`src/rtl/stage_sequencer.sv`:
```
// Game-flow controller: starts levels, accumulates score/money, judges each stage,
// then sequences result hold, shop upgrades, next level, game-over and win.
module stage_sequencer #(
    parameter int NUM_LEVELS     = 3,
    parameter int TARGET_BASE    = 500,
    parameter int TARGET_STEP    = 250,
    parameter int UPGRADE_COST   = 200,
    parameter int BASE_EXT_SPEED = 4,
    parameter int BASE_ROT_SPEED = 2,
    parameter int SPEED_STEP     = 1,
    parameter int MAX_SPEED      = 16,
    parameter int RESULT_HOLD    = 3
) (
    input  logic        i_clk,
    input  logic        i_reset,
    input  logic        i_startKey,
    input  logic        i_buyExtend,
    input  logic        i_buyRotate,
    input  logic        i_oneSecPulse,
    input  logic        i_stageEnded,
    input  logic        i_stagePassed,
    input  logic [19:0] i_scoreIncrease,
    output logic        o_levelEnable,
    output logic        o_cycleLevel,
    output logic [7:0]  o_levelIndex,
    output logic [19:0] o_levelTarget,
    output logic [19:0] o_score,
    output logic [19:0] o_money,
    output logic [8:0]  o_extentionSpeed,
    output logic [8:0]  o_rotationSpeed,
    output logic [2:0]  o_gameState,
    output logic        o_lastPassed,
    output logic        o_purchaseDenied
);

    localparam logic [2:0] S_IDLE      = 3'd0;
    localparam logic [2:0] S_PLAYING   = 3'd1;
    localparam logic [2:0] S_RESULT    = 3'd2;
    localparam logic [2:0] S_SHOP      = 3'd3;
    localparam logic [2:0] S_GAME_OVER = 3'd4;
    localparam logic [2:0] S_WIN       = 3'd5;
    localparam int HOLD_W = $clog2(RESULT_HOLD + 1);

    logic [2:0]        r_state;
    logic [7:0]        r_levelIndex;
    logic [19:0]       r_score, r_money;
    logic [8:0]        r_ext, r_rot;
    logic              r_lastPassed, r_cycleLevel, r_denied;
    logic [HOLD_W-1:0] r_hold;

    logic [20:0] w_score_sum, w_money_sum;
    logic [19:0] w_score_add, w_money_add;
    logic [31:0] w_target_full;
    logic [9:0]  w_ext_next, w_rot_next;
    logic        w_money_ok, w_ext_ok, w_rot_ok;

    // Saturating accumulate; a zero increase leaves the value untouched anyway.
    assign w_score_sum = {1'b0, r_score} + {1'b0, i_scoreIncrease};
    assign w_money_sum = {1'b0, r_money} + {1'b0, i_scoreIncrease};
    assign w_score_add = w_score_sum[20] ? 20'hFFFFF : w_score_sum[19:0];
    assign w_money_add = w_money_sum[20] ? 20'hFFFFF : w_money_sum[19:0];

    assign w_target_full = 32'(TARGET_BASE) + 32'(r_levelIndex) * 32'(TARGET_STEP);
    assign o_levelTarget = (w_target_full > 32'h000F_FFFF) ? 20'hFFFFF : w_target_full[19:0];

    // One extra bit keeps speed+step from wrapping past the ceiling check.
    assign w_ext_next = {1'b0, r_ext} + 10'(SPEED_STEP);
    assign w_rot_next = {1'b0, r_rot} + 10'(SPEED_STEP);
    assign w_ext_ok   = (w_ext_next <= 10'(MAX_SPEED));
    assign w_rot_ok   = (w_rot_next <= 10'(MAX_SPEED));
    assign w_money_ok = (r_money >= 20'(UPGRADE_COST));

    always_ff @(posedge i_clk) begin
        if (i_reset) begin
            r_state      <= S_IDLE;
            r_levelIndex <= '0;
            r_score      <= '0;
            r_money      <= '0;
            r_ext        <= 9'(BASE_EXT_SPEED);
            r_rot        <= 9'(BASE_ROT_SPEED);
            r_lastPassed <= 1'b0;
            r_cycleLevel <= 1'b0;
            r_denied     <= 1'b0;
            r_hold       <= '0;
        end else begin
            r_cycleLevel <= 1'b0;
            r_denied     <= 1'b0;
            case (r_state)
                S_IDLE: if (i_startKey) begin
                    r_state      <= S_PLAYING;
                    r_score      <= '0;
                    r_money      <= '0;
                    r_levelIndex <= '0;
                    r_ext        <= 9'(BASE_EXT_SPEED);
                    r_rot        <= 9'(BASE_ROT_SPEED);
                end
                S_PLAYING: begin
                    if (i_scoreIncrease != '0) begin
                        r_score <= w_score_add;
                        r_money <= w_money_add;
                    end
                    if (i_stageEnded) begin
                        r_state      <= S_RESULT;
                        r_lastPassed <= i_stagePassed || (w_score_add >= o_levelTarget);
                        r_hold       <= '0;
                    end
                end
                S_RESULT: if (i_oneSecPulse) begin
                    if (r_hold == HOLD_W'(RESULT_HOLD - 1)) begin
                        if (!r_lastPassed)
                            r_state <= S_GAME_OVER;
                        else if (r_levelIndex == 8'(NUM_LEVELS - 1))
                            r_state <= S_WIN;
                        else
                            r_state <= S_SHOP;
                    end else begin
                        r_hold <= r_hold + 1'b1;
                    end
                end
                S_SHOP: begin
                    // Start wins over buys; extend wins over rotate.
                    if (i_startKey) begin
                        r_state      <= S_PLAYING;
                        r_levelIndex <= r_levelIndex + 8'd1;
                        r_cycleLevel <= 1'b1;
                    end else if (i_buyExtend) begin
                        if (w_money_ok && w_ext_ok) begin
                            r_money <= r_money - 20'(UPGRADE_COST);
                            r_ext   <= w_ext_next[8:0];
                        end else begin
                            r_denied <= 1'b1;
                        end
                    end else if (i_buyRotate) begin
                        if (w_money_ok && w_rot_ok) begin
                            r_money <= r_money - 20'(UPGRADE_COST);
                            r_rot   <= w_rot_next[8:0];
                        end else begin
                            r_denied <= 1'b1;
                        end
                    end
                end
                S_GAME_OVER, S_WIN: if (i_startKey) r_state <= S_IDLE;
                default: r_state <= S_IDLE;
            endcase
        end
    end

    assign o_levelEnable    = (r_state == S_PLAYING);
    assign o_cycleLevel     = r_cycleLevel;
    assign o_levelIndex     = r_levelIndex;
    assign o_score          = r_score;
    assign o_money          = r_money;
    assign o_extentionSpeed = r_ext;
    assign o_rotationSpeed  = r_rot;
    assign o_gameState      = r_state;
    assign o_lastPassed     = r_lastPassed;
    assign o_purchaseDenied = r_denied;

endmodule

```
`config.mk`:
```
export PLATFORM = ihp-sg13g2
export DESIGN_NAME = stage_sequencer
export DESIGN_NICKNAME = d
export VERILOG_FILES = /design/src/rtl/stage_sequencer.sv
export SDC_FILE = /design/constraint.sdc
export NUM_CORES = 1
export LEC_CHECK = 0
export BUFFER_PORTS_ARGS = -buffer_cell sg13g2_buf_2
export CAP_MARGIN = 20
export CORE_MARGIN = 20
export CORE_UTILIZATION = 50
export CTS_BUF_LIST = sg13g2_buf_4 sg13g2_buf_8 sg13g2_buf_16
export CTS_CLUSTER_DIAMETER = 60
export CTS_CLUSTER_SIZE = 4
export DETAILED_ROUTE_END_ITERATION = 10
export PLACE_DENSITY = 0.82
export SYNTH_ARGS = -nofsm -noshare
export SYNTH_HDL_FRONTEND = slang
export SYNTH_SLANG_ARGS = --single-unit
```
`constraint.sdc`:
```
create_clock -name i_clk -period 3.4 [get_ports i_clk]
set_input_delay 0.51 -clock i_clk [delete_from_list [all_inputs] [get_ports i_clk]]
set_output_delay 0.51 -clock i_clk [all_outputs]
set_load 0.05 [all_outputs]
```
`ihp-sg13g2_excerpts/config.mk`:
```
# From ihp-sg13g2/config.mk (excerpt)
# The design's config.mk overrides what is set with ?=.
export DONT_USE_CELLS += \
sg13g2_lgcp_1 \
sg13g2_sighold \
sg13g2_slgcp_1 \
sg13g2_dfrbp_2
export IO_PLACER_V ?= Metal2
export IO_PLACER_H ?= Metal3
export MIN_ROUTING_LAYER    ?= Metal2
export MAX_ROUTING_LAYER    ?= Metal5
```
`ihp-sg13g2_excerpts/tech.lef`:
```
# From ihp-sg13g2/lef/sg13g2_tech.lef (excerpt)
LAYER Metal1
  TYPE ROUTING ;
  DIRECTION HORIZONTAL ;
  PITCH 0.42 ;
  WIDTH 0.16 ;
END Metal1
LAYER Metal2
  TYPE ROUTING ;
  DIRECTION VERTICAL ;
  PITCH 0.48 ;
  WIDTH 0.20 ;
END Metal2
LAYER Metal3
  TYPE ROUTING ;
  DIRECTION HORIZONTAL ;
  PITCH 0.42 ;
  WIDTH 0.20 ;
END Metal3
LAYER Metal4
  TYPE ROUTING ;
  DIRECTION VERTICAL ;
  PITCH 0.48 ;
  WIDTH 0.20 ;
END Metal4
LAYER Metal5
  TYPE ROUTING ;
  DIRECTION HORIZONTAL ;
  PITCH 0.42 ;
  WIDTH 0.20 ;
END Metal5
# From ihp-sg13g2/lef/sg13g2_stdcell.lef (excerpt)
SITE CoreSite
  CLASS CORE ;
  SIZE 0.48 BY 3.78 ;
END CoreSite
```
`ihp-sg13g2_excerpts/setRC.tcl`:
```
# From ihp-sg13g2/setRC.tcl (excerpt)
# Resistance in kohm and capacitance in pF, per um of wire. Final timing uses extracted values instead.
set_layer_rc -layer Metal2 -resistance 2.53519E-03 -capacitance 1.69121E-04
set_layer_rc -layer Metal3 -resistance 1.54329E-03 -capacitance 1.82832E-04
set_layer_rc -layer Metal4 -resistance 6.31424E-04 -capacitance 1.66454E-04
set_layer_rc -layer Metal5 -resistance 6.84051E-04 -capacitance 8.57431E-05
set_wire_rc -signal -resistance 2.07259E-03 -capacitance 1.73072E-04
set_wire_rc -clock -resistance 2.48603E-03 -capacitance 1.44812E-04
```
`ihp-sg13g2_excerpts/cells.lib`:
```
/* Parts of the Liberty data used for synthesis and timing (excerpt, values as in the source).
   Cells: for some kinds of gate, the type with the most instances after synthesis of run 1. It also
   covers part of the worst setup path after synthesis of run 1. Some of that path's arcs have their
   delay table, in full. Where several tables fit an arc's edges, the slowest sets its delay; tables
   that set no delay on this path are left out. Other cells, attributes and tables are omitted. */
/* ihp-sg13g2/lib/sg13g2_stdcell_typ_1p20V_25C.lib */
library (sg13g2_stdcell_typ_1p20V_25C) {
  delay_model : table_lookup;
  capacitive_load_unit (1,pf);
  leakage_power_unit : "1pW";
  time_unit : "1ns";
  voltage_unit : "1V";
  input_threshold_pct_fall : 50;
  input_threshold_pct_rise : 50;
  nom_temperature : 25;
  nom_voltage : 1.2;
  output_threshold_pct_fall : 50;
  output_threshold_pct_rise : 50;
  slew_lower_threshold_pct_fall : 20;
  slew_lower_threshold_pct_rise : 20;
  slew_upper_threshold_pct_fall : 80;
  slew_upper_threshold_pct_rise : 80;
  operating_conditions (sg13g2_stdcell_typ_1p20V_25C) {
    process : 1;
    temperature : 25;
    voltage : 1.2;
  }
  lu_table_template (TIMING_DELAY_7x7ds1) {
    variable_1 : input_net_transition;
    variable_2 : total_output_net_capacitance;
  }
  cell (sg13g2_a21oi_1) {
    area : 9.072;
    cell_leakage_power : 114.477;
    pin (Y) {
      direction : "output";
      function : "!((A1*A2)+B1)";
      max_capacitance : 0.3;
    }
    pin (A1) {
      direction : "input";
      capacitance : 0.00301392;
      rise_capacitance : 0.00298592;
      fall_capacitance : 0.00304192;
    }
    pin (A2) {
      direction : "input";
      capacitance : 0.00304949;
      rise_capacitance : 0.00309582;
      fall_capacitance : 0.00300316;
    }
    pin (B1) {
      direction : "input";
      capacitance : 0.00287829;
      rise_capacitance : 0.0029488;
      fall_capacitance : 0.00280779;
    }
  }
  cell (sg13g2_a221oi_1) {
    area : 14.5152;
    pin (Y) {
      direction : "output";
      function : "!((A1*A2)+(B1*B2)+C1)";
      max_capacitance : 0.3;
      timing () {
        related_pin : "A2";
        timing_sense : negative_unate;
        timing_type : combinational;
        when : "(A1 * !B1 * !B2 * !C1)";
        cell_fall (TIMING_DELAY_7x7ds1) {
          index_1 ("0.0186, 0.0966, 0.174, 0.3294, 0.6408, 1.263, 2.5074");
          index_2 ("0.001, 0.0234, 0.039, 0.0648, 0.108, 0.18, 0.3");
          values ( \
            "0.0552026, 0.155315, 0.220844, 0.327872, 0.505909, 0.801355, 1.29329", \
            "0.0883934, 0.192661, 0.25844, 0.365528, 0.543579, 0.839288, 1.33081", \
            "0.112074, 0.226075, 0.293782, 0.401708, 0.579876, 0.87565, 1.36818", \
            "0.147756, 0.282244, 0.356759, 0.470356, 0.651347, 0.947513, 1.43954", \
            "0.198737, 0.371859, 0.460826, 0.589753, 0.785599, 1.09101, 1.58485", \
            "0.266986, 0.505638, 0.619567, 0.780686, 1.01003, 1.34929, 1.86871", \
            "0.356952, 0.690319, 0.850505, 1.06355, 1.35743, 1.76887, 2.35952" \
          );
        }
      }
    }
    pin (A1) {
      direction : "input";
      capacitance : 0.00296655;
      rise_capacitance : 0.00294125;
      fall_capacitance : 0.00299185;
    }
    pin (A2) {
      direction : "input";
      capacitance : 0.00300247;
      rise_capacitance : 0.00305076;
      fall_capacitance : 0.00295419;
    }
    pin (B1) {
      direction : "input";
      capacitance : 0.00292453;
      rise_capacitance : 0.00291621;
      fall_capacitance : 0.00293285;
    }
    pin (B2) {
      direction : "input";
      capacitance : 0.00302059;
      rise_capacitance : 0.00308525;
      fall_capacitance : 0.00295594;
    }
    pin (C1) {
      direction : "input";
      capacitance : 0.0028559;
      rise_capacitance : 0.00293337;
      fall_capacitance : 0.00277843;
    }
  }
  cell (sg13g2_nand2_1) {
    area : 7.2576;
    cell_leakage_power : 81.2456;
    pin (Y) {
      direction : "output";
      function : "!(A*B)";
      max_capacitance : 0.3;
      timing () {
        related_pin : "A";
        timing_sense : negative_unate;
        timing_type : combinational;
        cell_rise (TIMING_DELAY_7x7ds1) {
          index_1 ("0.0186, 0.0966, 0.174, 0.3294, 0.6408, 1.263, 2.5074");
          index_2 ("0.001, 0.0234, 0.039, 0.0648, 0.108, 0.18, 0.3");
          values ( \
            "0.022718, 0.0868603, 0.130096, 0.20142, 0.320847, 0.520133, 0.85146", \
            "0.0437056, 0.129513, 0.174291, 0.246105, 0.365471, 0.565524, 0.89649", \
            "0.0541793, 0.163308, 0.213434, 0.287968, 0.407899, 0.606988, 0.938816", \
            "0.0673349, 0.215685, 0.278617, 0.36541, 0.493274, 0.695091, 1.0268", \
            "0.0822709, 0.29173, 0.37664, 0.49014, 0.644312, 0.865312, 1.20561", \
            "0.0964593, 0.388683, 0.511224, 0.665425, 0.871485, 1.1448, 1.53076", \
            "0.10454, 0.507495, 0.681373, 0.905076, 1.19194, 1.56387, 2.05647" \
          );
        }
      }
    }
    pin (A) {
      direction : "input";
      capacitance : 0.00288593;
      rise_capacitance : 0.00292764;
      fall_capacitance : 0.00284422;
    }
    pin (B) {
      direction : "input";
      capacitance : 0.00297812;
      rise_capacitance : 0.00309603;
      fall_capacitance : 0.0028602;
    }
  }
  cell (sg13g2_nor2_1) {
    area : 7.2576;
    cell_leakage_power : 82.9235;
    pin (Y) {
      direction : "output";
      function : "!(A+B)";
      max_capacitance : 0.3;
    }
    pin (A) {
      direction : "input";
      capacitance : 0.00304068;
      rise_capacitance : 0.00301218;
      fall_capacitance : 0.00306918;
    }
    pin (B) {
      direction : "input";
      capacitance : 0.00291906;
      rise_capacitance : 0.00299277;
      fall_capacitance : 0.00284534;
    }
  }
  cell (sg13g2_o21ai_1) {
    area : 9.072;
    cell_leakage_power : 126.64;
    pin (Y) {
      direction : "output";
      function : "!((A1+A2)*B1)";
      max_capacitance : 0.3;
    }
    pin (A1) {
      direction : "input";
      capacitance : 0.00337155;
      rise_capacitance : 0.00346418;
      fall_capacitance : 0.00327892;
    }
    pin (A2) {
      direction : "input";
      capacitance : 0.0033406;
      rise_capacitance : 0.00352754;
      fall_capacitance : 0.00315366;
    }
    pin (B1) {
      direction : "input";
      capacitance : 0.00320963;
      rise_capacitance : 0.00329962;
      fall_capacitance : 0.00311964;
    }
  }
}
```
---- Yosys cells after proc, flatten, opt, wreduce, memory -nomap -nowiden ----
Cells that the tools add are included.
word-level totals
  logic and storage cells ................. 115
  flip-flop bits (word level) ............. 74
  input port bits ......................... 28
cells by class
  multiplexer cells ....................... 44
  add/sub/neg operators ................... 8
  reduce and logical (&&, ||, !) cells .... 21
  $lt $le $gt $ge ......................... 5
  bitwise logic cells ..................... 1
  equal/unequal tests ..................... 25
  multiply operators ...................... 1
operators with widths
  cell                   count
  $mux 20                11
  $mux 9                 9
  $pmux 20 s3            1
  $add 20x20->21         2
  $pmux 20 s2            1
  $pmux 9 s2             2
  $ne 2x2->1 const B     13
  $mux 3                 7
  $add 9x1->10 const B   2
  $ge 20x20->1           1
  $ge 20x8->1 const B    1
  $gt 17x20->1 const B   1
  $le 10x5->1 const B    2
  $reduce_bool 20->1     1
  $sub 20x8->20 const B  1
  $add 9x16->17 const A  1
  $mux 8                 2
  $pmux 8 s2             1
  $mul 8x7->15 const B   1
  $pmux 3 s4             1
  $reduce_and 5->1       2
  $ne 3x3->1 const B     3
  $add 8x1->8 const B    1
  $eq 8x2->1 const B     1
  other kinds (22)       37

---- Depth between registers and ports, before layout ----
Gate-level depths: netlist of run 1.
  word-level depth ........................ 8
  depth in mapped cells ................... 20

---- Worst setup path after synthesis of run 1 ----
Ideal clock, no wire load.
  kind .................................... register to output
  start point ............................. register r_levelIndex[3] (netlist: o_levelIndex[3])
  end point ............................... output port o_levelTarget[14]
  path slack .............................. 0.554 ns
  arrival ................................. 2.336 ns
  cell stages (with the launch flop) ...... 15
  cell sequence ........................... dfrbpq_1 -> buf_16 -> buf_16 -> or3_1 -> a21oi_1 -> a21o_1 -> a221oi_1 -> o21ai_1 -> nand2_1 -> a221oi_1 -> nor3_2 -> a221oi_1 -> a221oi_1 -> nand2_1 -> xor2_1
between the ends
  word-level cells in the longest chain between the ends .. 4
RTL lines
  what                      RTL line  source
  start: declaration        45        logic [7:0] r_levelIndex;
  start signal: assignment  124       r_levelIndex <= r_levelIndex + 8'd1;
  $mul 8x7->15 (*)          63        assign w_target_full = 32'(TARGET_BASE) + 32'(r_levelIndex) * 32'(TARGET_STEP);
  $add 9x16->17 (*)         63
  $gt 17x20->1              64        assign o_levelTarget = (w_target_full > 32'h000F_FFFF) ? 20'hFFFFF : w_target_full[19:0];
  $mux 20 (*)               64
  end: declaration          26        output logic [19:0] o_levelTarget,
Mark *: on every way between the ends. The rest lies on a longest branch, timed or not.

---- Final worst setup path of run 1 ----
  start point ............................. register r_levelIndex[2] (netlist: o_levelIndex[2])
  end point ............................... output port o_levelTarget[13]
The elaborated chain is that of the path after synthesis.

---- Use of the excerpt's cells after synthesis of run 1 ----
cells by type
  library cell      count  total area (sq um)
  nor2_1            143    1037.8
  o21ai_1           119    1079.6
  a21oi_1           107    970.7
  nand2_1           99     718.5
  a221oi_1          39     566.1
  other types (37)  730    10664.8
  total             1237   15037.5

---- Cell delays on the worst setup path before layout of run 1 ----
Ideal clock, no wire load.
launch
  kind .................................... register to output
  launch clock arrival .................... 0.0000 ns
arcs
  library cell  pins      edges         slew at the input (ns)  output load (pF)  cell delay (ns)  arrival at the output (ns)
  dfrbpq_1      CLK -> Q  rise -> rise  0.0000                  0.0673            0.3347           0.3347
  buf_16        A -> X    rise -> rise  0.2792                  0.0427            0.1510           0.4857
  buf_16        A -> X    rise -> rise  0.0366                  0.0302            0.0704           0.5562
  or3_1         B -> X    rise -> rise  0.0223                  0.0062            0.0793           0.6354
  a21oi_1       A2 -> Y   rise -> fall  0.0378                  0.0026            0.0576           0.6930
  a21o_1        B1 -> X   fall -> fall  0.0415                  0.0029            0.1052           0.7982
  a221oi_1      B1 -> Y   fall -> rise  0.0276                  0.0120            0.1976           0.9959
  o21ai_1       B1 -> Y   rise -> fall  0.2192                  0.0176            0.1756           1.1715
  nand2_1       A -> Y    fall -> rise  0.1435                  0.0030            0.0592           1.2307
  a221oi_1      A2 -> Y   rise -> fall  0.0467                  0.0088            0.1028           1.3335
  nor3_2        A -> Y    fall -> rise  0.0999                  0.0202            0.1825           1.5160
  a221oi_1      A1 -> Y   rise -> fall  0.1661                  0.0030            0.1198           1.6358
  a221oi_1      A1 -> Y   fall -> rise  0.0918                  0.0089            0.2052           1.8410
  nand2_1       B -> Y    rise -> fall  0.1808                  0.0057            0.1006           1.9417
  xor2_1        A -> X    fall -> rise  0.0637                  0.0553            0.3947           2.3364
at the end point
  arrival ................................. 2.3364 ns
  required time ........................... 2.8900 ns
  path slack .............................. 0.5536 ns

==> impl_metrics.env, run 1 <==
export IMPL_yosys_area_top_type_share=0.241
export IMPL_drc=0
export IMPL_routed_wirelength_um=37500
export IMPL_drt_initial_drc_count=695
export IMPL_static_leakage_power_nw=832
export IMPL_die_y_um=213
export IMPL_fin_skew_ns=0.00469
export IMPL_setup_ws_ns=0.149
export IMPL_p_int_mw=2.37
export IMPL_power_frac_comb=0.320
export IMPL_drive_gt1_frac=0.134
export IMPL_synth_area_per_cell_sq_um=12.2
export IMPL_cts_buffers=17
export IMPL_syn_inst=1237
export IMPL_die_area_sq_um=45600
export IMPL_ir_drop_mv=5.69
export IMPL_pwr_share_seq=0.387
export IMPL_yosysWarnings=1
export IMPL_cpPeakStageDelay_ns=0.25
export IMPL_path_cells="buf_4 -> nand2_2 -> a21oi_1 -> xnor2_1 -> buf_1 -> o21ai_1 -> a22oi_1 -> buf_1 -> nor2_2 -> o21ai_1 -> nor3_2 -> a221oi_1 -> a221oi_1 -> buf_1 -> nor2_2 -> or2_1 -> buf_2"
export IMPL_hold_class="flop to flop"
export IMPL_powerDensity_nw_per_um2=203
export IMPL_grt_max_degree=17
export IMPL_pre_cts_slack_ns=0.0362
export IMPL_ys_seq_area_frac=0.241
export IMPL_finalNetCount=1484
export IMPL_cp_arrival_ns=2.74
export IMPL_cts_path_max_buffers=2
export IMPL_grt_antenna_before_repair=0
export IMPL_ys_types=42
export IMPL_cp_common_cell="buf_1"
export IMPL_status="finished with violations"
export IMPL_fillers=1682
export IMPL_via_count=9322
export IMPL_drt_first_pass_iters=5
export IMPL_fin_crit_ns=3.25
export IMPL_wl_metal3_um=17000
export IMPL_cts_sinks=74
export IMPL_start_util=0.512
export IMPL_wl_metal4_um=2470
export IMPL_yosysTopAreaCell="dfrbpq_1"
export IMPL_fp_row_count=45
export IMPL_tightest_slew_ns=0.355
export IMPL_critical_path_peak_fanout=8
export IMPL_path_buf_inv=5
export IMPL_cts_max_level=4
export IMPL_core_area_sq_um=29400
export IMPL_crit_path_end_kind="output pin"
export IMPL_grt_pass1_vias=8881
export IMPL_cts_tree="done"
export IMPL_io_buffers=115
export IMPL_tns_ns=0
export IMPL_sw_frac_of_total=0.327
export IMPL_gp_congestion=0.533
export IMPL_wl_per_cell_um=25.7
export IMPL_area_growth_pct=15.4
export IMPL_drv_fanout=1
export IMPL_synthesis_area_sq_um=15000
export IMPL_place_hpwl_um=29700
export IMPL_violations="fanout limit"
export IMPL_finalCritPeriodShare=0.956
export IMPL_hold_viol_final=0
export IMPL_vias_per_cell=6.38
export IMPL_ant_nets=0
export IMPL_critPathLaunchType="flop"
export IMPL_grt_usage=0.106
export IMPL_fp_dieW_um=213
export IMPL_clockPowerShare=0.293
export IMPL_crit_path_top_delay_cell="a221oi_1"
export IMPL_pin_count=121
export IMPL_grt_pass1_wl_um=57200
export IMPL_required_ns=2.89
export IMPL_cts_root_buf="buf_8"
export IMPL_synthTopCellsByArea="dfrbpq_1 24%, o21ai_1 7.2%, nor2_1 6.9%, xnor2_1 6.8%, a21oi_1 6.5%"
export IMPL_slew_headroom=0.859
export IMPL_cp_top_family="compound AO/OA/AOI/OAI gates"
export IMPL_fmax_mhz=308
export IMPL_crit_type="flop to output pin"
export IMPL_setup_viol=0
export IMPL_report_final_slew_viol_count=0
export IMPL_synthFlopType="dfrbpq_1"
export IMPL_n_antenna_cell=0
export IMPL_final_common_cell="nor2_1"
export IMPL_nWellTaps=0
export IMPL_p_switching_mw=1.15
export IMPL_overflow=0
export IMPL_ys_seq_elements=74
export IMPL_metal2Wirelength_um=17900
export IMPL_insertion_delay_ns=0.30
export IMPL_clk_pin_slew_ns=0.03
export IMPL_final_cell_mix="141 x nor2_1, 132 x buf_2, 119 x o21ai_1"
export IMPL_cap_violations=0
[worst paths after layout]
path,slack (ns),to,start,cells after the start
hold reg to reg,0.30,o_extentionSpeed[8]$_SDFFE_PP0P_,o_extentionSpeed[8]$_SDFFE_PP0P_,2
hold / removal,0.30,o_extentionSpeed[8]$_SDFFE_PP0P_,o_extentionSpeed[8]$_SDFFE_PP0P_,2
setup / recovery,0.15,o_levelTarget[13],o_levelIndex[2]$_SDFFE_PP0P_,17
setup reg to reg,0.34,o_lastPassed$_SDFFE_PP0P_,o_score[1]$_SDFFE_PP0P_,16
[worst reg2reg max path, delay by kind of cell (launching register included)]
family          cells  stage delay (ns)
simple gates        6             1.00
compound gates      9             1.38
buf+inv             1             0.22
flops               1             0.27
[cells by family (layout without fill, tap and decap cells)]
kind of cell    count (synthesis)  after routing  synth area share
flops                          74             74             0.241
xor+xnor                       98             98            0.0946
other cells                     2             79          0.000965
compound gates                362            362             0.250
mux                            11             11            0.0134
buf+inv                       174            320            0.0993
simple gates                  516            516             0.301
[area by class of cell]
cell class	count	area (sq um)	share of cell area
clock buffer	17	749	0.0432
clock inverter	6	32.7	0.00188
inverter	54	301	0.0173
multi-input combinational	987	9990	0.576
sequential	74	3630	0.209
tie	79	573	0.0330
timing repair buffer	243	2080	0.120
[metrics by stage]
stage / area [sq um] / hold WS, ns / power [mW] / util / instances
after floorplan: 15600 / 0.293 / 2.20 / - / 1314
after global placement: 16200 / 0.286 / 2.45 / 0.551 / 1408
after detailed placement: 16200 / 0.296 / 2.47 / 0.551 / 1408
after CTS: 17000 / 0.304 / 3.52 / 0.579 / 1437
after global routing: 17400 / 0.325 / 3.68 / 0.591 / 1460
final: 17400 / 0.299 / 3.53 / 0.591 / 1460
[synthesized netlist by cell type, types with 11 or more instances]
library cell / number
a21o_1: 40
a21oi_1: 107
a221oi_1: 39
a22oi_1: 54
and2_1: 32
buf_1: 80
buf_2: 19
buf_4: 11
dfrbpq_1: 74
inv_1: 52
nand2_1: 99
nand2b_1: 27
nand3_1: 36
nor2_1: 143
nor2b_1: 31
nor3_1: 35
nor4_1: 29
o21ai_1: 119
or2_1: 27
xnor2_1: 70
xor2_1: 28
[layer usage]
layer,global-route usage,share of wire,vias to the layer above
Metal1,-,-,4706
Metal2,0.256,0.48,4225
Metal3,0.171,0.45,387
Metal4,0.00697,0.066,4
Metal5,0,0.00096,-
[power by group through the flow]
stage	clock [mW]	sequential, mW	combinational (mW)
3_3_place_gp	0	1.37	1.08
2_1_floorplan	0	1.45	0.751
4_1_cts	1.04	1.36	1.11
5_1_grt	1.08	1.37	1.23
6_report	1.03	1.36	1.13
3_5_place_dp	0	1.37	1.10
[repair_timing]
item	in CTS	in global routing
gates cloned	0	0
hold buffers	0	0
endpoints found under the setup margin	3	11
gates resized for setup	2	35
pin swaps	2	20
setup buffers	6	24
[state kept, by name, summed over array words and instances, names as in the netlist]
signal and cells:
o_money 20, o_score 20, o_gameState 3, o_lastPassed 1, o_cycleLevel 1, o_rotationSpeed 9
o_purchaseDenied 1, o_extentionSpeed 9, r_hold 2, o_levelIndex 8
Power figures use the tool's default switching activity.
==> inputs of run 2 (changes only) <==
==> constraint.sdc (replaced) <==
create_clock -name i_clk -period 3.2 [get_ports i_clk]
set_input_delay 0.48 -clock i_clk [delete_from_list [all_inputs] [get_ports i_clk]]
set_output_delay 0.48 -clock i_clk [all_outputs]
set_load 0.05 [all_outputs]
==> run 2 against run 1 <==
Compared with the run above: the run still ends with fanout limit unresolved; register-to-register slack worse by 0.02 ns; sequential cell count is the same; final cell count rose by 1.2%; critical path depth increased by 1; global-route usage about the same; routed wire length about the same; clock power up 6%; non-clock buffer count grew 17; via count grew 3.0%; clock skew about the same; worst setup slack lost 0.061 ns; final area is 1.2% higher; critical path type unchanged.
==> impl_metrics.env, run 2 (synthesized netlist as in run 1, its figures left out) <==
export IMPL_finalCritPeriodShare=0.972
export IMPL_drive_gt1_frac=0.148
export IMPL_slew_headroom=0.847
export IMPL_cts_max_level=4
export IMPL_placed_area_sq_um=16300
export IMPL_fmax_mhz=321
export IMPL_overflow=0
export IMPL_ir_drop_mv=10.0
export IMPL_critical_path_peak_fanout=8
export IMPL_routed_wirelength_um=37500
export IMPL_io_buffers=115
export IMPL_fp_row_count=45
export IMPL_grt_pass1_vias=9022
export IMPL_start_util=0.512
export IMPL_place_hpwl_um=29700
export IMPL_hold_viol_final=0
export IMPL_final_common_cell="nor2_1"
export IMPL_path_buf_inv=6
export IMPL_cts_tree="done"
export IMPL_cts_path_max_buffers=2
export IMPL_setup_ws_ns=0.0883
export IMPL_die_area_sq_um=45600
export IMPL_cpPeakStageDelay_ns=0.22
export IMPL_wl_metal4_um=2800
export IMPL_wl_per_cell_um=25.4
export IMPL_grt_usage=0.106
export IMPL_total_power_mw=3.74
export IMPL_pre_cts_slack_ns=0.0109
export IMPL_cp_top_family="compound AO/OA/AOI/OAI gates"
export IMPL_powerDensity_nw_per_um2=213
export IMPL_drt_initial_drc_count=726
export IMPL_hold_class="flop to flop"
export IMPL_rsz0062_at_grt="yes"
export IMPL_fin_area_sq_um=17600
export IMPL_whs_ns=0.294
export IMPL_gp_congestion=0.530
export IMPL_drt_first_pass_iters=4
export IMPL_critPathLaunchType="flop"
export IMPL_insertion_delay_ns=0.30
export IMPL_crit_path_top_delay_cell="dfrbpq_2"
export IMPL_crit_type="flop to output pin"
export IMPL_final_cell_mix="136 x nor2_1, 134 x buf_2, 119 x o21ai_1"
export IMPL_fillers=1679
export IMPL_via_count=9597
export IMPL_drv_fanout=1
export IMPL_grt_pass1_wl_um=56900
export IMPL_required_ns=2.72
export IMPL_status="finished with violations"
export IMPL_cts_sinks=74
export IMPL_nWellTaps=0
export IMPL_path_cells="buf_4 -> buf_4 -> or2_1 -> a22oi_1 -> o21ai_1 -> buf_2 -> a22oi_1 -> or2_1 -> nand2_1 -> a221oi_1 -> nor3_2 -> a221oi_1 -> a221oi_1 -> buf_2 -> a21o_1 -> a21oi_2 -> inv_1 -> buf_4"
export IMPL_violations="fanout limit"
export IMPL_drc=0
export IMPL_report_final_slew_viol_count=0
export IMPL_finalNetCount=1501
export IMPL_metal2Wirelength_um=17300
export IMPL_cts_root_buf="buf_8"
export IMPL_ant_nets=0
export IMPL_grt_max_degree=17
export IMPL_cp_arrival_ns=2.63
export IMPL_crit_path_end_kind="output pin"
export IMPL_static_leakage_power_nw=820
export IMPL_area_growth_pct=16.8
export IMPL_vias_per_cell=6.50
export IMPL_fp_dieW_um=213
export IMPL_fin_crit_ns=3.11
export IMPL_wl_metal3_um=17400
export IMPL_ctsHoldBuffers=0
export IMPL_n_antenna_cell=0
export IMPL_grt_antenna_before_repair=0
export IMPL_setup_viol=0
export IMPL_tightest_slew_ns=0.383
export IMPL_fin_skew_ns=0.00458
export IMPL_cap_violations=0
export IMPL_pin_count=121
export IMPL_cts_buffers=17
export IMPL_clk_pin_slew_ns=0.03
export IMPL_die_y_um=213
export IMPL_fin_util=0.598
export IMPL_core_area_sq_um=29400
## run 2: changes by cell type in the layout (fill, tap and decap cells not counted), sizes merged
cell,previous run,this run
buf,260,277
## run 2: worst register-to-register path, stage delays in order, from the launching register on
cell,delay (ns)
dfrbpq_1,0.23
and2_2,0.15
a221oi_1,0.11
o21ai_1,0.15
a21oi_1,0.12
o21ai_1,0.21
a21oi_2,0.13
a221oi_1,0.23
nor3_2,0.11
a21oi_1,0.12
a221oi_1,0.13
nand2b_1,0.12
a221oi_1,0.20
a21o_1,0.15
and2_1,0.10
buf_1,0.21
inv_1,0.11
a221oi_1,0.15
## run 2: worst paths after layout
kind                            slack [ns]                               end                        startpoint  depth (start not counted)
worst max-delay path                  0.09                 o_levelTarget[15]      o_levelIndex[2]$_SDFFE_PP0P_                         18
worst max register to register        0.32          o_money[14]$_SDFFE_PP0P_           o_money[0]$_SDFFE_PP0P_                         17
worst min-delay path                  0.29  o_extentionSpeed[8]$_SDFFE_PP0P_  o_extentionSpeed[8]$_SDFFE_PP0P_                          2
worst min register to register        0.29  o_extentionSpeed[8]$_SDFFE_PP0P_  o_extentionSpeed[8]$_SDFFE_PP0P_                          2
## run 2: layout make-up
type / count / area [sq um] / area share
Clock buffer: 17 / 749 / 0.0427
Clock inverter: 6 / 32.7 / 0.00186
Inverter: 54 / 305 / 0.0174
Multi-Input combinational cell: 987 / 10000 / 0.571
Sequential cell: 74 / 3640 / 0.207
Tie cell: 79 / 573 / 0.0326
Timing Repair Buffer: 260 / 2240 / 0.128
## run 2: timing repair
action	4_1_cts	5_1_grt
setup endpoints to repair	4	9
gates cloned	0	0
pin swaps	5	27
setup buffers	8	26
resized for setup	11	51
## run 2: power by group
part | internal [mW] | switching, mW
sequential | 1.37 | 0.0803
clock | 0.753 | 0.334
combinational | 0.406 | 0.802
## run 2: stage by stage
| step | TNS, ns | std cells |
|---|---|---|
| after floorplan | 0 | 1314 |
| after CTS | 0 | 1451 |
| after global placement | 0 | 1420 |
| after global routing | -0.304 | 1477 |
| after detailed placement | 0 | 1420 |
| final | 0 | 1477 |
## run 2: metal layers
| layer | share of wire | GRT usage |
|---|---|---|
| Metal5 | 0.000080 | 0 |
| Metal2 | 0.46 | 0.246 |
| Metal3 | 0.46 | 0.176 |
| Metal4 | 0.075 | 0.00844 |
==> inputs of run 3 (changes only) <==
--- a/config.mk
+++ b/config.mk
@@ -5,15 +5,18 @@
 export SDC_FILE = /design/constraint.sdc
 export NUM_CORES = 1
 export LEC_CHECK = 0
+export ABC_AREA = 1
 export BUFFER_PORTS_ARGS = -buffer_cell sg13g2_buf_2
 export CAP_MARGIN = 20
+export CELL_PAD_IN_SITES_DETAIL_PLACEMENT = 1
+export CELL_PAD_IN_SITES_GLOBAL_PLACEMENT = 1
 export CORE_MARGIN = 20
-export CORE_UTILIZATION = 50
+export CORE_UTILIZATION = 44
 export CTS_BUF_LIST = sg13g2_buf_4 sg13g2_buf_8 sg13g2_buf_16
 export CTS_CLUSTER_DIAMETER = 60
 export CTS_CLUSTER_SIZE = 4
 export DETAILED_ROUTE_END_ITERATION = 10
-export PLACE_DENSITY = 0.82
+export PLACE_DENSITY = 0.95
 export SYNTH_ARGS = -nofsm -noshare
 export SYNTH_HDL_FRONTEND = slang
 export SYNTH_SLANG_ARGS = --single-unit
==> run 3 against run 2 <==
Compared with the run above: the run ends with fanout limit, setup timing unresolved; final cell count fell by 6.1%; critical path depth rose by 5; sequential cell count did not move; global-route usage rose by 0.34 points; critical path type unchanged; critical endpoint is now o_levelTarget[14]; largest power group is now combinational cells.
==> impl_metrics.env, run 3 <==
export IMPL_status="finished with violations"
export IMPL_violations="fanout limit, setup timing"
export IMPL_synthFlopType="dfrbpq_1"
export IMPL_rsz0062_at_grt="yes"
export IMPL_wl_per_cell_um=27.5
export IMPL_metal2Wirelength_um=20600
export IMPL_synthTopCellsByArea="dfrbpq_1 29%, nand2_1 15%, a21oi_1 7.6%, xnor2_1 6.7%, nor2_1 6.5%"
export IMPL_grt_usage=0.109
export IMPL_ys_seq_elements=74
export IMPL_setup_ws_ns=-0.519
export IMPL_syn_inst=1062
export IMPL_critPathLaunchType="flop"
export IMPL_required_ns=2.72
export IMPL_ys_types=38
export IMPL_die_area_sq_um=43400
export IMPL_overflow=0
export IMPL_cp_arrival_ns=3.24
export IMPL_hold_viol_final=0
export IMPL_synthSimpleGateAreaFrac=0.344
export IMPL_cts_path_max_buffers=2
export IMPL_io_buffers=115
export IMPL_cpPeakStageDelay_ns=0.22
export IMPL_fp_row_count=43
export IMPL_crit_path_top_delay_cell="dfrbpq_2"
export IMPL_report_final_slew_viol_count=0
export IMPL_cts_tree="done"
export IMPL_grt_max_degree=17
export IMPL_slew_headroom=0.813
export IMPL_yosys_cell_count_top_type="nand2_1"
export IMPL_insertion_delay_ns=0.30
export IMPL_wl_metal3_um=15000
export IMPL_path_cells="xnor2_1 -> xnor2_1 -> xnor2_1 -> xor2_1 -> xnor2_1 -> xnor2_1 -> buf_2 -> nor2_2 -> nor2b_2 -> xnor2_1 -> nand2_1 -> and2_2 -> nand2_2 -> nand3_1 -> nand2_2 -> xnor2_1 -> nand2b_2 -> nor2_2 -> nand2_2 -> nor2_2 -> buf_1 -> xor2_1 -> buf_8"
export IMPL_synth_comb_area_leader="simple AND/OR/NAND/NOR gates"
export IMPL_vias_per_cell=5.90
export IMPL_synth_compound_area_frac=0.137
export IMPL_cp_common_cell="xnor2_1"
export IMPL_drive_gt1_frac=0.161
export IMPL_finalNetCount=1402
export IMPL_clk_pin_slew_ns=0.03
export IMPL_fp_dieW_um=208
export IMPL_fillers=2134
export IMPL_ys_seq_area_frac=0.290
export IMPL_drt_first_pass_iters=4
export IMPL_grt_antenna_before_repair=0
export IMPL_core_area_sq_um=27300
export IMPL_drc=0
export IMPL_cts_sinks=74
export IMPL_cts_max_level=4
export IMPL_static_leakage_power_nw=641
export IMPL_synthesis_area_sq_um=12500
export IMPL_cap_violations=0
export IMPL_setup_viol=9
export IMPL_synth_mux_area_frac=0
export IMPL_gp_congestion=0.527
export IMPL_fin_crit_ns=3.72
export IMPL_start_util=0.457
export IMPL_cts_buffers=17
export IMPL_tns_ns=-3.02
export IMPL_area_growth_pct=25.0
export IMPL_drv_fanout=1
export IMPL_cts_root_buf="buf_8"
export IMPL_die_y_um=208
export IMPL_yosys_area_top_type_share=0.290
export IMPL_yosysTopAreaCell="dfrbpq_1"
export IMPL_tightest_slew_ns=0.469
export IMPL_crit_path_end_kind="output pin"
export IMPL_synth_common_cells="253 x nand2_1, 123 x inv_1, 112 x nor2_1"
export IMPL_grt_pass1_vias=7835
export IMPL_critical_path_peak_fanout=6
export IMPL_synth_xor_area_share=0.121
export IMPL_via_count=8185
export IMPL_pin_count=121
export IMPL_multi_input_area_sq_um=7600
export IMPL_seq_area_sq_um=3640
export IMPL_cp_top_family="XOR/XNOR gates"
export IMPL_path_buf_inv=3
export IMPL_yosysWarnings=1
export IMPL_hold_class="flop to flop"
export IMPL_fmax_mhz=269
export IMPL_synth_area_per_cell_sq_um=11.8
export IMPL_finalCritPeriodShare=1.16
export IMPL_ir_drop_mv=3.83
export IMPL_pre_cts_slack_ns=-0.149
export IMPL_n_antenna_cell=0
export IMPL_fin_skew_ns=0.00663
export IMPL_wl_metal4_um=2510
export IMPL_nWellTaps=0
export IMPL_place_hpwl_um=26500
export IMPL_powerDensity_nw_per_um2=276
export IMPL_final_cell_mix="246 x nand2_1, 135 x inv_1, 125 x buf_2"
export IMPL_crit_type="flop to output pin"
export IMPL_final_common_cell="nand2_1"
export IMPL_drt_initial_drc_count=583
export IMPL_grt_pass1_wl_um=53800
export IMPL_routed_wirelength_um=38100
export IMPL_ant_nets=0
run 3: changes by cell type after synthesis, sizes merged, moves of 20 or more:
cell and delta:
inv +74, nor4 -24, a221oi -38, or2 -20
a21o -33, buf -78, nand2 +167, o21ai -64
and2 -24, a22oi -46, nor2 -30
run 3: cell type report:
class | instances | share of cell area
multi-input cells | 815 | 0.487
flip-flops and latches | 74 | 0.233
repair buffers | 259 | 0.145
clock buffers | 17 | 0.0480
inverters | 128 | 0.0456
tie cells | 79 | 0.0367
clock inverters | 15 | 0.00523
run 3: power by group:
part	switching [mW]	internal, mW
combinational	1.11	0.518
sequential	0.116	1.44
clock	0.369	0.763
total	1.59	2.72
run 3: worst paths after layout:
check | from | endpoint | slack, ns | cells past startpoint
hold reg to reg | o_extentionSpeed[7]$_SDFFE_PP0P_ | o_extentionSpeed[7]$_SDFFE_PP0P_ | 0.30 | 1
setup / recovery | o_levelIndex[2]$_SDFFE_PP0P_ | o_levelTarget[14] | -0.52 | 23
setup reg to reg | o_levelIndex[2]$_SDFFE_PP0P_ | o_lastPassed$_SDFFE_PP0P_ | -0.42 | 33
hold / removal | o_extentionSpeed[7]$_SDFFE_PP0P_ | o_extentionSpeed[7]$_SDFFE_PP0P_ | 0.30 | 1
run 3: kinds of logic (layout without fill, tap and decap cells):
family | Yosys count | after routing
buffers and inverters | 171 | 419
other | 2 | 79
AO/OA/AOI/OAI | 180 | 180
AND/OR/NAND/NOR | 531 | 531
XOR/XNOR | 104 | 104
flip-flops | 74 | 74
run 3: worst reg2reg max path, delay by kind of cell, from the launching register on:
kind / cells / stage delay (ns)
XOR/XNOR: 9 / 1.42
AND/OR/NAND/NOR: 15 / 1.13
buffers and inverters: 8 / 0.65
flip-flops: 1 / 0.22
AO/OA/AOI/OAI: 1 / 0.07
run 3: per-layer routing:
layer | share of wire | up-vias | GRT usage
Metal1 | - | 3955 | -
Metal5 | 0.000079 | - | 0
Metal2 | 0.54 | 3905 | 0.286
Metal3 | 0.39 | 321 | 0.157
Metal4 | 0.066 | 4 | 0.00825
run 3: repair_timing:
action                                  4_1_cts  5_1_grt
hold buffers                                  0        0
endpoints found under the hold margin         0        0
resized for setup                            18       43
setup buffers                                55       43
endpoints found under the setup margin        7       33
pin swaps                                    25       41
run 3: per-stage QoR:
stage | instance area [sq um] | total power, mW | hold slack (ns) | cells | utilization
2_1_floorplan | 13000 | 2.67 | 0.283 | 1139 | -
3_3_place_gp | 13900 | 3.00 | 0.289 | 1263 | 0.508
3_5_place_dp | 13900 | 3.05 | 0.291 | 1263 | 0.508
4_1_cts | 15200 | 4.21 | 0.303 | 1349 | 0.556
5_1_grt | 15600 | 4.53 | 0.309 | 1387 | 0.572
6_report | 15600 | 4.31 | 0.299 | 1387 | 0.572
